This design was run with modified .lib files in place of the original ASAP7 PDK's. Gate delays, capacitances and power were changed (see the excerpt below), so these are not the results of the original ASAP7. The PDK's .lef, .gds and wire RC files are unchanged.

### src/rtl/shift_issue_ctrl_pkg.sv
// shift_issue_ctrl_pkg: shared shifter direction codes, FSM state encoding and default latency
package shift_issue_ctrl_pkg;
  localparam logic [1:0] DIR_PASS = 2'b00;
  localparam logic [1:0] DIR_SLL = 2'b01;
  localparam logic [1:0] DIR_SRL = 2'b10;
  localparam logic [1:0] DIR_SRA = 2'b11;
  localparam logic [1:0] ST_IDLE = 2'd0;
  localparam logic [1:0] ST_RUN = 2'd1;
  localparam logic [1:0] ST_DONE = 2'd2;
  localparam int SHIFT_LAT_DEF = 5;
endpackage

### src/rtl/shift_issue_ctrl.sv
// shift_issue_ctrl: issues one op to the registered barrel shifter, waits out its latency, holds the result for writeback
module shift_issue_ctrl
  import shift_issue_ctrl_pkg::*;
#(
  parameter int SHIFT_LAT = SHIFT_LAT_DEF,
  parameter int CNT_W = 3
) (
  input  logic        clk,
  input  logic        rst,
  input  logic        flush,
  input  logic        req_valid,
  output logic        req_ready,
  input  logic [15:0] req_src,
  input  logic [3:0]  req_shamt,
  input  logic [1:0]  req_dir,
  output logic [15:0] sh_src,
  output logic [3:0]  sh_shamt,
  output logic [1:0]  sh_dir,
  input  logic [15:0] sh_out,
  input  logic        sh_zr,
  output logic        res_valid,
  input  logic        res_ready,
  output logic [15:0] res_data,
  output logic        res_zr,
  output logic        busy
);
  logic [1:0]       r_state;
  logic [CNT_W-1:0] r_cnt;
  logic [15:0]      r_sh_src;
  logic [3:0]       r_sh_shamt;
  logic [1:0]       r_sh_dir;
  logic [15:0]      r_res_data;
  logic             r_res_zr;
  logic             w_accept;
  // A new op may launch from IDLE, or from DONE in the same edge the held result retires; flush blocks both
  always_comb begin
    req_ready = ~flush & ((r_state == ST_IDLE) | ((r_state == ST_DONE) & res_ready));
    w_accept = req_valid & req_ready;
  end
  // FSM, latency down-counter, operand launch registers and result capture
  always_ff @(posedge clk) begin
    if (rst) begin
      r_state <= ST_IDLE;
      r_cnt <= '0;
      r_sh_src <= '0;
      r_sh_shamt <= '0;
      r_sh_dir <= DIR_PASS;
      r_res_data <= '0;
      r_res_zr <= 1'b0;
    end else if (flush) begin
      r_state <= ST_IDLE;
      r_cnt <= '0;
      r_sh_dir <= DIR_PASS;
    end else if (w_accept) begin
      r_state <= ST_RUN;
      r_cnt <= CNT_W'(SHIFT_LAT);
      r_sh_src <= req_src;
      r_sh_shamt <= req_shamt;
      r_sh_dir <= req_dir;
    end else if (r_state == ST_RUN) begin
      if (r_cnt == '0) begin
        r_state <= ST_DONE;
        r_res_data <= sh_out;
        r_res_zr <= sh_zr;
      end else begin
        r_cnt <= r_cnt - 1'b1;
      end
    end else if ((r_state == ST_DONE) & res_ready) begin
      r_state <= ST_IDLE;
    end
  end
  assign sh_src = r_sh_src;
  assign sh_shamt = r_sh_shamt;
  assign sh_dir = r_sh_dir;
  assign res_data = r_res_data;
  assign res_zr = r_res_zr;
  assign res_valid = r_state == ST_DONE;
  assign busy = r_state == ST_RUN;
endmodule

### config.mk
export PLATFORM = asap7
export DESIGN_NAME = shift_issue_ctrl
export DESIGN_NICKNAME = d
export VERILOG_FILES = /design/src/rtl/shift_issue_ctrl_pkg.sv /design/src/rtl/shift_issue_ctrl.sv
export SDC_FILE = /design/constraint.sdc
export NUM_CORES = 1
export LEC_CHECK = 0
export ABC_AREA = 1
export ABC_CLOCK_PERIOD_IN_PS = 175
export BC_NLDM_LIB_FILES = /design/modified/asap7sc7p5t_AO_RVT_FF_nldm_211120.lib /design/modified/asap7sc7p5t_INVBUF_RVT_FF_nldm_220122.lib /design/modified/asap7sc7p5t_OA_RVT_FF_nldm_211120.lib /design/modified/asap7sc7p5t_SIMPLE_RVT_FF_nldm_211120.lib /design/modified/asap7sc7p5t_SEQ_RVT_FF_nldm_220123.lib
export BUFFER_PORTS_ARGS = -buffer_cell BUFx3_ASAP7_75t_R
export CAP_MARGIN = 20
export CORE_UTILIZATION = 40
export CORNER = BC
export DETAILED_ROUTE_END_ITERATION = 10
export MAX_ROUTING_LAYER = M5
export PLACE_DENSITY = 0.7
export SYNTH_ARGS = -nofsm -noshare
export SYNTH_HDL_FRONTEND = slang
export SYNTH_SLANG_ARGS = --single-unit
### constraint.sdc
# times in ps, capacitances in fF
create_clock -name clk -period 175 [get_ports clk]
set_input_delay 8.75 -clock clk [delete_from_list [all_inputs] [get_ports clk]]
set_output_delay 8.75 -clock clk [all_outputs]
set_load 1 [all_outputs]
### asap7_excerpts/config.mk
# Some lines of asap7/config.mk
# A value set with ?= is a default, which the design's own settings replace.
export DONT_USE_CELLS          = *x1p*_ASAP7* *xp*_ASAP7*
export DONT_USE_CELLS          += SDF* ICG*
export PLACE_DENSITY ?= 0.60
export MIN_ROUTING_LAYER       ?= M2
export MIN_CLK_ROUTING_LAYER   ?= M4
export MAX_ROUTING_LAYER       ?= M7
### asap7_excerpts/tech.lef
# Some lines of asap7/lef/asap7_tech_1x_201209.lef
LAYER M2
  TYPE ROUTING ;
  DIRECTION HORIZONTAL ;
  WIDTH 0.018 ;
  PITCH 0.045 0.036 ;
END M2
LAYER M3
  TYPE ROUTING ;
  DIRECTION VERTICAL ;
  PITCH 0.036 ;
  WIDTH 0.018 ;
END M3
LAYER M4
  TYPE ROUTING ;
  DIRECTION HORIZONTAL ;
  PITCH 0.048 ;
  WIDTH 0.024 ;
END M4
LAYER M5
  TYPE ROUTING ;
  DIRECTION VERTICAL ;
  PITCH 0.048 ;
  WIDTH 0.024 ;
END M5
LAYER M6
  TYPE ROUTING ;
  DIRECTION HORIZONTAL ;
  PITCH 0.064 ;
  WIDTH 0.032 ;
END M6
LAYER M7
  TYPE ROUTING ;
  DIRECTION VERTICAL ;
  PITCH 0.064 ;
  WIDTH 0.032 ;
  TYPE ROUTING ;
  DIRECTION VERTICAL ;
END M7
# Some lines of asap7/lef/asap7sc7p5t_28_R_1x_220121a.lef
SITE asap7sc7p5t
  CLASS CORE ;
  SIZE 0.054 BY 0.270 ;
END asap7sc7p5t
### asap7_excerpts/setRC.tcl
# Some lines of asap7/setRC.tcl
# kohm/um and fF/um, for estimates until the routed wires are extracted.
set_layer_rc -layer M2 -resistance 4.62311E-02 -capacitance 1.84542E-01
set_layer_rc -layer M3 -resistance 3.63251E-02 -capacitance 1.53955E-01
set_layer_rc -layer M4 -resistance 2.03083E-02 -capacitance 1.89434E-01
set_layer_rc -layer M5 -resistance 1.93005E-02 -capacitance 1.71593E-01
set_layer_rc -layer M6 -resistance 1.18619E-02 -capacitance 1.76146E-01
set_layer_rc -layer M7 -resistance 1.25311E-02 -capacitance 1.47030E-01
set_wire_rc -signal -resistance 3.23151E-02 -capacitance 1.73323E-01
set_wire_rc -clock -resistance 5.13971E-02 -capacitance 1.44549E-01
### asap7_excerpts/modified/cells.lib
/* Modified .lib (not the original ASAP7 values) */
/* Excerpt of the modified library that the flow read. Cells: for some kinds of gate, the type with
   the most instances after synthesis. It also covers part of the worst setup path after synthesis.
   Some of that path's arcs have their delay table, with only the index points near the path's slews
   and loads. Further tables are examples, with their first few index points only. All files have
   the units and conditions of the first. Everything else is left out. */
/* /design/modified/asap7sc7p5t_AO_RVT_FF_nldm_211120.lib (modified) */
library (asap7sc7p5t_AO_RVT_FF_nldm_211120) {
  delay_model : table_lookup;
  capacitive_load_unit (1,ff);
  leakage_power_unit : "1pW";
  time_unit : "1ps";
  voltage_unit : "1V";
  nom_voltage : 0.77;
  lu_table_template (delay_template_7x7_x1) {
    variable_1 : input_net_transition;
    variable_2 : total_output_net_capacitance;
  }
  power_lut_template (power_template_7x7_x1) {
    variable_1 : input_transition_time;
    variable_2 : total_output_net_capacitance;
  }
  cell (AOI21x1_ASAP7_75t_R) {
    area : 0.11664;
    leakage_power () {
      value : 42.8201;
    }
    pin (Y) {
      direction : output;
      function : "(!A1 * !B) + (!A2 * !B)";
      timing () {
        related_pin : "A1";
        timing_sense : negative_unate;
        timing_type : combinational;
        cell_fall (delay_template_7x7_x1) {
          index_1 ("20, 40");
          index_2 ("0.36, 0.72");
          values ( \
            "10.0466, 11.4185", \
            "12.4741, 14.2768" \
          );
        }
      }
      internal_power () {
        related_pin : "B";
        when : "(!A1 * !A2)";
        rise_power (power_template_7x7_x1) {
          index_1 ("5, 10");
          index_2 ("0.36, 0.72, 1.44");
          values ( \
            "0.587888, 0.596543, 0.605539", \
            "0.577995, 0.582796, 0.591267" \
          );
        }
      }
    }
    pin (A1) {
      direction : input;
      capacitance : 1.38856;
      rise_capacitance : 1.37007;
      fall_capacitance : 1.38856;
    }
    pin (A2) {
      direction : input;
      capacitance : 1.22054;
      rise_capacitance : 1.2195;
      fall_capacitance : 1.22054;
    }
    pin (B) {
      direction : input;
      capacitance : 1.39061;
      rise_capacitance : 1.39061;
      fall_capacitance : 1.38783;
    }
  }
}
/* /design/modified/asap7sc7p5t_INVBUF_RVT_FF_nldm_220122.lib (modified) */
library (asap7sc7p5t_INVBUF_RVT_FF_nldm_211120) {
  lu_table_template (delay_template_7x7_x1) {
    variable_1 : input_net_transition;
    variable_2 : total_output_net_capacitance;
  }
  cell (BUFx12f_ASAP7_75t_R) {
    area : 0.26244;
    pin (Y) {
      direction : output;
      function : "A";
      timing () {
        related_pin : "A";
        timing_sense : positive_unate;
        timing_type : combinational;
        cell_fall (delay_template_7x7_x1) {
          index_1 ("20, 40, 80");
          index_2 ("11.52, 23.04, 46.08");
          values ( \
            "18.2539, 21.1489, 26.2393", \
            "22.6148, 25.6056, 30.7847", \
            "28.7387, 31.8965, 37.2315" \
          );
        }
      }
    }
    pin (A) {
      direction : input;
      capacitance : 2.60175;
      rise_capacitance : 2.60175;
      fall_capacitance : 2.59691;
    }
  }
  cell (BUFx2_ASAP7_75t_R) {
    area : 0.0729;
    leakage_power () {
      value : 46.9684;
    }
    pin (Y) {
      direction : output;
      function : "A";
    }
    pin (A) {
      direction : input;
      capacitance : 0.577042;
      rise_capacitance : 0.577042;
      fall_capacitance : 0.576706;
    }
  }
  cell (INVx1_ASAP7_75t_R) {
    area : 0.04374;
    leakage_power () {
      value : 15.6558;
    }
    pin (Y) {
      direction : output;
      function : "!A";
    }
    pin (A) {
      direction : input;
      capacitance : 0.834134;
      rise_capacitance : 0.834087;
      fall_capacitance : 0.834134;
    }
  }
  cell (INVx3_ASAP7_75t_R) {
    area : 0.0729;
    pin (Y) {
      direction : output;
      function : "!A";
      timing () {
        related_pin : "A";
        timing_sense : negative_unate;
        timing_type : combinational;
        cell_fall (delay_template_7x7_x1) {
          index_1 ("20, 40, 80, 160");
          index_2 ("1.44, 2.88");
          values ( \
            "8.72451, 11.8613", \
            "10.8251, 14.9423", \
            "13.1929, 18.6856", \
            "15.468, 22.8028" \
          );
        }
      }
    }
    pin (A) {
      direction : input;
      capacitance : 2.39053;
      rise_capacitance : 2.38958;
      fall_capacitance : 2.39053;
    }
  }
}
/* /design/modified/asap7sc7p5t_OA_RVT_FF_nldm_211120.lib (modified) */
library (asap7sc7p5t_OA_RVT_FF_nldm_211120) {
  lu_table_template (delay_template_7x7_x1) {
    variable_1 : input_net_transition;
    variable_2 : total_output_net_capacitance;
  }
  cell (OAI21x1_ASAP7_75t_R) {
    area : 0.11664;
    leakage_power () {
      value : 37.5456;
    }
    pin (Y) {
      direction : output;
      function : "(!A1 * !A2) + (!B)";
      timing () {
        related_pin : "A1";
        timing_sense : negative_unate;
        timing_type : combinational;
        cell_rise (delay_template_7x7_x1) {
          index_1 ("5, 10");
          index_2 ("0.72, 1.44, 2.88");
          values ( \
            "8.84396, 11.0664, 15.3665", \
            "10.5902, 12.7779, 17.0911" \
          );
        }
      }
    }
    pin (A1) {
      direction : input;
      capacitance : 1.44988;
      rise_capacitance : 1.44988;
      fall_capacitance : 1.43316;
    }
    pin (A2) {
      direction : input;
      capacitance : 1.26234;
      rise_capacitance : 1.2608;
      fall_capacitance : 1.26234;
    }
    pin (B) {
      direction : input;
      capacitance : 1.6133;
      rise_capacitance : 1.61258;
      fall_capacitance : 1.6133;
    }
  }
}
/* /design/modified/asap7sc7p5t_SIMPLE_RVT_FF_nldm_211120.lib (modified) */
library (asap7sc7p5t_SIMPLE_RVT_FF_nldm_250407) {
  lu_table_template (delay_template_7x7) {
    variable_1 : input_net_transition;
    variable_2 : total_output_net_capacitance;
  }
  power_lut_template (power_template_7x7) {
    variable_1 : input_transition_time;
    variable_2 : total_output_net_capacitance;
  }
  cell (NAND2x2_ASAP7_75t_R) {
    area : 0.1458;
    pin (Y) {
      direction : output;
      function : "(!A) + (!B)";
      timing () {
        related_pin : "B";
        timing_sense : negative_unate;
        timing_type : combinational;
        cell_rise (delay_template_7x7) {
          index_1 ("5, 10, 20");
          index_2 ("2.88, 5.76");
          values ( \
            "9.11789, 13.4277", \
            "10.8453, 15.1756", \
            "14.002, 18.8114" \
          );
        }
      }
    }
    pin (A) {
      direction : input;
      capacitance : 1.97314;
      rise_capacitance : 1.97314;
      fall_capacitance : 1.91402;
    }
    pin (B) {
      direction : input;
      capacitance : 2.08845;
      rise_capacitance : 2.08487;
      fall_capacitance : 2.08845;
    }
  }
  cell (NAND3x1_ASAP7_75t_R) {
    area : 0.16038;
    cell_leakage_power : 62.2229;
    leakage_power () {
      value : 62.2229;
    }
    pin (Y) {
      direction : output;
      function : "(!A) + (!B) + (!C)";
      timing () {
        related_pin : "A";
        timing_sense : negative_unate;
        timing_type : combinational;
        cell_rise (delay_template_7x7) {
          index_1 ("5, 10, 20");
          index_2 ("0.72, 1.44");
          values ( \
            "7.69998, 10.0297", \
            "9.42731, 11.701", \
            "12.0873, 14.9763" \
          );
        }
      }
      internal_power () {
        related_pin : "C";
        rise_power (power_template_7x7) {
          index_1 ("5, 10, 20");
          index_2 ("0.72, 1.44");
          values ( \
            "2.13921, 2.14333", \
            "2.10522, 2.10906", \
            "2.08048, 2.08417" \
          );
        }
      }
    }
    pin (A) {
      direction : input;
      capacitance : 1.33544;
      rise_capacitance : 1.33129;
      fall_capacitance : 1.33544;
    }
    pin (B) {
      direction : input;
      capacitance : 1.29904;
      rise_capacitance : 1.29904;
      fall_capacitance : 1.25686;
    }
    pin (C) {
      direction : input;
      capacitance : 1.25341;
      rise_capacitance : 1.25341;
      fall_capacitance : 1.20669;
    }
  }
  cell (NOR2x2_ASAP7_75t_R) {
    area : 0.1458;
    cell_leakage_power : 55.9665;
    leakage_power () {
      value : 55.9665;
    }
    pin (Y) {
      direction : output;
      function : "(!A * !B)";
      timing () {
        related_pin : "A";
        timing_sense : negative_unate;
        timing_type : combinational;
        cell_fall (delay_template_7x7) {
          index_1 ("10, 20");
          index_2 ("5.76, 11.52, 23.04");
          values ( \
            "23.92, 35.7641, 59.2313", \
            "29.3849, 41.3172, 64.811" \
          );
        }
      }
    }
    pin (A) {
      direction : input;
      capacitance : 1.98181;
      rise_capacitance : 1.91645;
      fall_capacitance : 1.98181;
    }
    pin (B) {
      direction : input;
      capacitance : 2.09299;
      rise_capacitance : 2.09299;
      fall_capacitance : 2.08902;
    }
  }
  cell (OR3x1_ASAP7_75t_R) {
    area : 0.08748;
    cell_leakage_power : 42.2279;
    leakage_power () {
      value : 42.2279;
    }
    pin (Y) {
      direction : output;
      function : "(A) + (B) + (C)";
      timing () {
        related_pin : "A";
        timing_sense : positive_unate;
        timing_type : combinational;
        cell_rise (delay_template_7x7) {
          index_1 ("5, 10");
          index_2 ("0.72, 1.44");
          values ( \
            "16.4761, 19.9091", \
            "18.7971, 22.2344" \
          );
        }
      }
    }
    pin (A) {
      direction : input;
      capacitance : 0.666769;
      rise_capacitance : 0.666769;
      fall_capacitance : 0.665516;
    }
    pin (B) {
      direction : input;
      capacitance : 0.625451;
      rise_capacitance : 0.613489;
      fall_capacitance : 0.625451;
    }
    pin (C) {
      direction : input;
      capacitance : 0.659193;
      rise_capacitance : 0.645826;
      fall_capacitance : 0.659193;
    }
  }
}
/* /design/modified/asap7sc7p5t_SEQ_RVT_FF_nldm_220123.lib (modified) */
library (asap7sc7p5t_SEQ_RVT_FF_nldm_220123) {
  lu_table_template (delay_template_7x7) {
    variable_1 : input_net_transition;
    variable_2 : total_output_net_capacitance;
  }
  power_lut_template (passive_power_template_7x1) {
    variable_1 : input_transition_time;
  }
  cell (DFFHQNx1_ASAP7_75t_R) {
    area : 0.2916;
    leakage_power () {
      value : 69.3211;
    }
    pin (QN) {
      direction : output;
      function : "IQN";
      timing () {
        related_pin : "CLK";
        timing_sense : non_unate;
        timing_type : rising_edge;
        cell_rise (delay_template_7x7) {
          index_1 ("5, 10");
          index_2 ("5.76, 11.52");
          values ( \
            "55.265, 72.3403", \
            "56.934, 74.0233" \
          );
        }
      }
    }
    pin (CLK) {
      direction : input;
      capacitance : 0.51157;
      rise_capacitance : 0.5071;
      fall_capacitance : 0.51157;
      internal_power () {
        when : "(!D * !QN)";
        fall_power (passive_power_template_7x1) {
          index_1 ("5, 10");
          values ( \
            "0.927021, 0.919538" \
          );
        }
      }
    }
    pin (D) {
      direction : input;
      capacitance : 0.608923;
      rise_capacitance : 0.608923;
      fall_capacitance : 0.606871;
    }
    ff (IQN,IQNN) {
      clocked_on : "CLK";
      next_state : "!D";
    }
  }
}
The following results are with the modified .lib, not the original.
Yosys cells after proc, flatten, opt, wreduce, memory -nomap -nowiden
Cells that the tools add are included.
Operators by class
  reduce and logical (&&, ||, !) cells: 13
  bitwise logic cells: 7
  equal/unequal tests: 5
  $add $sub $neg: 1
  mux-type cells: 7
Operators with widths (count)
  $reduce_and A2 Y1: 5
  $mux W3: 3
  $mux W2: 3
  $reduce_and A4 Y1: 1
  $reduce_bool A2 Y1: 2
  $and A1 B1 Y1: 3
  $logic_not A3 Y1: 1
  $ne A3 B1 Y1 const B: 1
  $not A1 Y1: 3
  $reduce_bool A3 Y1: 1
  $reduce_or A3 Y1: 1
  $sub A3 B1 Y3 const B: 1
  $eq A2 B1 Y1 const B: 1
  $eq A2 B2 Y1 const B: 1
  $logic_not A2 Y1: 1
  $ne A2 B1 Y1 const B: 1
  $ne A2 B2 Y1 const B: 1
  $reduce_or A2 Y1: 1
  $mux W1: 1
  $or A1 B1 Y1: 1
Word-level totals
  output and inout bits: 42
  flip-flop bits (word level): 44
  bits of input ports: 44

Longest topological paths before layout
  depth in word-level cells: 7
  depth in mapped cells: 7
  gate-level depth less buffers: 7

Worst setup path after synthesis
OpenSTA, ideal clock, no wires.
  path kind: register to register
  start point: register r_state[0]
  end point: register r_res_data[10], in the netlist res_data[10]
  period minus slack after synthesis: 203.3 ps
  cell stages (with the launch flop): 8
  path slack: -28.3 ps
  data required time: 161.9 ps
  data arrival time: 190.1 ps
  path through: DFFHQNx1 > INVx3 > NAND2x2 > BUFx12f > NOR2x2 > BUFx12f > NAND3x1 > AOI21x1
Between the ends
  word-level cells in the longest chain between the ends: 7
RTL lines
  start, declared: RTL line shift_issue_ctrl.sv:27  | logic [1:0] r_state;
  start signal, assigned: RTL line shift_issue_ctrl.sv:43  | r_state <= ST_IDLE;
  start signal, assigned: RTL line shift_issue_ctrl.sv:51  | r_state <= ST_IDLE;
  start signal, assigned: RTL line shift_issue_ctrl.sv:55  | r_state <= ST_RUN;
  $eq A2 B2 Y1: RTL line shift_issue_ctrl.sv:37  | req_ready = ~flush & ((r_state == ST_IDLE) | ((r_state == ST_DONE) & res_ready));
  $and A1 B1 Y1: RTL line shift_issue_ctrl.sv:37
  $or A1 B1 Y1: RTL line shift_issue_ctrl.sv:37
  $and A1 B1 Y1: RTL line shift_issue_ctrl.sv:37
  $and A1 B1 Y1: RTL line shift_issue_ctrl.sv:38  | w_accept = req_valid & req_ready;
  $not A1 Y1 (no line)
  $reduce_and A4 Y1 (no line) (*)
  end signal, assigned: RTL line shift_issue_ctrl.sv:63  | r_res_data <= sh_out;
  end, declared: RTL line shift_issue_ctrl.sv:32  | logic [15:0] r_res_data;
Every way passes the cells marked *; elsewhere a longest branch is shown, timed or not.
A chain may end at the register's enable or synchronous reset.

Worst setup path after layout
  start point: register r_state[0]
  end point: output busy
Between the ends
  word-level cells in the longest chain between the ends: 1
RTL lines
  $eq A2 B1 Y1: RTL line shift_issue_ctrl.sv:78  | assign busy = r_state == ST_RUN;
  end, declared: RTL line shift_issue_ctrl.sv:25  | output logic busy
No other way between the ends.

Cells and area after synthesis, for the excerpt's cell types
Instances and area
  INVx1: count 48, area 2.100 um^2
  DFFHQNx1: count 44, area 12.830 um^2
  AOI21x1: count 44, area 5.132 um^2
  NAND3x1: count 37, area 5.934 um^2
  OAI21x1: count 18, area 2.100 um^2
  BUFx2: count 8, area 0.583 um^2
  BUFx12f: count 2, area 0.525 um^2
  NAND2x2: count 2, area 0.292 um^2
  NOR2x2: count 1, area 0.146 um^2
  OR3x1: count 1, area 0.087 um^2
  INVx3: count 1, area 0.073 um^2
  other types (10): count 46, area 5.278 um^2
  all cells: count 252, area 35.079 um^2

Slew, load and delay along the worst setup path after synthesis
OpenSTA, ideal clock, no wires.
Launch
  path kind: register to register
  launch clock arrival: 0.0 ps
Arc by arc
  DFFHQNx1: pins CLK -> QN, transitions rise -> rise, input slew 0.0 ps, load capacitance 6.19 fF, arc delay 54.9 ps, output arrival 54.9 ps
  INVx3: pins A -> Y, transitions rise -> fall, input slew 47.5 ps, load capacitance 2.09 fF, arc delay 13.2 ps, output arrival 68.1 ps
  NAND2x2: pins B -> Y, transitions fall -> rise, input slew 17.6 ps, load capacitance 3.44 fF, arc delay 14.2 ps, output arrival 82.3 ps
  BUFx12f: pins A -> Y, transitions rise -> rise, input slew 23.4 ps, load capacitance 13.31 fF, arc delay 18.4 ps, output arrival 100.6 ps
  NOR2x2: pins A -> Y, transitions rise -> fall, input slew 11.6 ps, load capacitance 11.94 fF, arc delay 37.5 ps, output arrival 138.2 ps
  BUFx12f: pins A -> Y, transitions fall -> fall, input slew 64.8 ps, load capacitance 17.50 fF, arc delay 28.0 ps, output arrival 166.2 ps
  NAND3x1: pins A -> Y, transitions fall -> rise, input slew 13.8 ps, load capacitance 1.37 fF, arc delay 12.7 ps, output arrival 178.9 ps
  AOI21x1: pins A1 -> Y, transitions rise -> fall, input slew 21.8 ps, load capacitance 0.61 fF, arc delay 11.2 ps, output arrival 190.1 ps
End of the path
  data arrival time: 190.1 ps
  data required time: 161.9 ps
  path slack: -28.3 ps

The following results are with the modified .lib, not the original.
==> flow_metrics.env <==
export IMPL_status="finished with violations"
export IMPL_failed_checks="negative setup slack"
export IMPL_wirelength_um=763
export IMPL_cts_tree="done"
export IMPL_final_seq_area_um2=12.9
export IMPL_cts_htree_levels=2
export IMPL_final_hold_violation_count=0
export IMPL_synthCells=252
export IMPL_yosysTopAreaCellShare_pct=36.6
export IMPL_busiest_layer="M3"
export IMPL_place_gp_congestion=0.573
export IMPL_fin_crit_ps=178
export IMPL_crit_path_start_kind="flop"
export IMPL_dp_cells=411
export IMPL_cts_root_buf="BUFx2"
export IMPL_synthMostInstantiatedCell="INVx1"
export IMPL_grt_usage_pct=10.0
export IMPL_first_global_vias=2926
export IMPL_synth_seq_cells=44
export IMPL_path_max_fanout=4
export IMPL_wl_per_cell_um=1.50
export IMPL_reg2reg_to="res_data[10]"
export IMPL_grt_max_degree=38
export IMPL_initial_utilization_pct=41.1
export IMPL_cp_top_family="buffers and inverters"
export IMPL_timing_fmax_mhz=5620
export IMPL_numCtsBuffers=5
export IMPL_cp_slowest_cell="DFFHQNx2"
export IMPL_r2r_slack_ps=-0.8
export IMPL_fin_crit_sh_pct=102
export IMPL_holdWs_ps=2.24
export IMPL_die_area_um2=129
export IMPL_dpl_instance_area_um2=45.1
export IMPL_top_level_ports=86
export IMPL_rsz0062_at_grt="true"
export IMPL_std_cell_rows=34
export IMPL_drtAntennaViolNets=0
export IMPL_coreArea_um2=85.3
export IMPL_path_common_cell="BUFx3"
export IMPL_diodes=0
export IMPL_drv_cap=0
export IMPL_cp_required_ps=166
export IMPL_critical_path_class="reg2out"
export IMPL_grt_m4_usage_pct=3.77
export IMPL_yosysTopAreaCell="DFFHQNx1"
export IMPL_drive_gt1_share_pct=50.6
export IMPL_use_m3_pct=15.9
export IMPL_synth_async_reset_ratio_pct=0
export IMPL_ir_drop_v=0.00568
export IMPL_viasPerCell=5.47
export IMPL_clkTransAtPathRegs_ps=30
export IMPL_setup_ws_ps=-2.89
export IMPL_hold_start="rst"
export IMPL_cts_path_max_buffers=2
export IMPL_yosysWarnings=1
export IMPL_cp_end_kind="output port"
export IMPL_fin_cells=507
export IMPL_drtPass1Iterations=3
export IMPL_avgSynthCellArea_um2=0.139
export IMPL_critical_path_max_stage_delay_ps=51
export IMPL_worst_slew_pin_slew_ps=137
export IMPL_hpwlAfterDp_um=525
export IMPL_die_h_um=11.4
export IMPL_setup_violations_final=2
export IMPL_slew_headroom_pct=57.1
export IMPL_drt_iter0_drc=42
export IMPL_grt_pass1_wl_um=1280
export IMPL_power_density_nw_per_um2=22000
export IMPL_r2r_cells=7
export IMPL_synth_top_flop_cell="DFFHQNx1"
export IMPL_yosysSeqAreaShare_pct=36.6
export IMPL_m4WireLength_um=81
export IMPL_io_buffer_count=85
export IMPL_hold_path_end="r_cnt[0]"
export IMPL_area_growth_pct=51.7
export IMPL_grtUsagem2_pct=15.4
export IMPL_drc_errors=0
export IMPL_grt_overflow_total=0
export IMPL_fin_skew_ps=2.90
export IMPL_num_vias=2771
export IMPL_slew_viol_final=0
export IMPL_route_m3_wl_um=364
export IMPL_worst_path_buf_inv=5
export IMPL_final_area_um2=53.2
export IMPL_multiInputGateArea_um2=18.7
export IMPL_r2r_start="r_state[0]"
export IMPL_synth_common_cells="INVx1, AOI21x1, DFFHQNx1"
export IMPL_synth_area_leaders="DFFHQNx1, NAND3x1, AOI21x1"
export IMPL_synthesis_nets=296
export IMPL_hold_depth=4
export IMPL_fin_nets=482
export IMPL_fp_dieW_um=11.4
export IMPL_cts_sinks=44
export IMPL_fillers=416
export IMPL_m2_length_um=283
export IMPL_ys_types=21
export IMPL_leakage_nw=18.3
export IMPL_cp_arrival_ps=169
export IMPL_clk_latency_ps=39
export IMPL_crit_chain="BUFx3 > INVx3 > NAND2x2 > INVx2 > BUFx3 > BUFx3"
export IMPL_mappedNetlistArea_um2=35.1
export IMPL_hp_class="in2reg"
==> stage by stage <==
stage               util, %  total power, mW  TNS (ps)  setup slack (ps)
floorplan                 -            0.649      -405             -21.4
global placement       52.9            0.757         0              8.50
detailed placement     52.9            0.758         0              7.89
CTS                    61.2             1.16     -2.64             -2.64
global route           62.4             1.19     -29.1             -9.66
finish                 62.4             1.17     -3.67             -2.89
==> cell type report <==
class,count,share of cell area [%]
Multi-Input combinational cell,141,35.1
Clock buffer,8,1.64
Tap cell,68,3.73
Inverter,51,4.38
Sequential cell,44,24.2
Timing Repair Buffer,195,31.0
==> state kept, by name (all words and copies together) (netlist names) <==
| signal | flops |
|---|---|
| sh_shamt | 4 |
| sh_src | 16 |
| sh_dir | 2 |
| r_cnt | 3 |
| res_data | 16 |
| r_state | 2 |
| res_zr | 1 |
==> tightest hold or removal path: stages <==
cell	delay, ps
BUFx3	10
NOR2x1	19
OAI21x1	9
INVx1	8
==> worst max path at each step <==
stage | startpoint | to | slack [ps] | cells past startpoint
detailed placement | r_state[0] | sh_src[6] | 8 | 6
global placement | r_state[0] | sh_shamt[3] | 9 | 6
floorplan | r_state[0] | res_data[10] | -21 | 7
finish | r_state[0] | busy | -3 | 6
global route | r_state[0] | busy | -10 | 6
CTS | r_state[0] | busy | -3 | 6
==> repair_timing <==
action	CTS	global route
gates cloned	0	1
pin swaps	1	6
setup buffers	6	4
endpoints found under the setup margin	2	31
hold endpoints to repair	39	0
gates resized for setup	1	11
hold buffers	78	0
==> kinds of logic after synthesis <==
family / count (synthesis) / synth area share, %
buffers and inverters: 67 / 11.7
flip-flops: 44 / 36.6
AO/OA/AOI/OAI: 65 / 21.7
AND/OR/NAND/NOR: 76 / 30.0
==> cell usage in the layout (no fill, tap or decap), drive strengths merged <==
| cell | count |
|---|---|
| AOI221 | 1 |
| NAND3 | 42 |
| NAND2 | 31 |
| NOR2 | 2 |
| INV | 51 |
| OR3 | 1 |
| AO21 | 2 |
| DFFHQN | 44 |
| OAI21 | 18 |
| AOI21 | 44 |
| BUF | 203 |
==> report_power, final <==
| part | internal (mW) | switching [mW] | total (mW) | leakage (nW) |
|---|---|---|---|---|
| clock network | 0.221 | 0.127 | 0.348 | 0.364 |
| logic | 0.211 | 0.111 | 0.321 | 14.6 |
| registers | 0.498 | 0.00470 | 0.503 | 3.38 |
| total | 0.930 | 0.242 | 1.17 | 18.3 |
==> routing by layer <==
layer | vias to the layer above | part of all wire [%]
M2 | 1429 | 37
M1 | 1163 | -
M5 | 0 | 4.5
M3 | 139 | 48
M7 | - | 0
M6 | 0 | 0
M4 | 40 | 11
No activity file was read; power rests on OpenSTA's default activity.
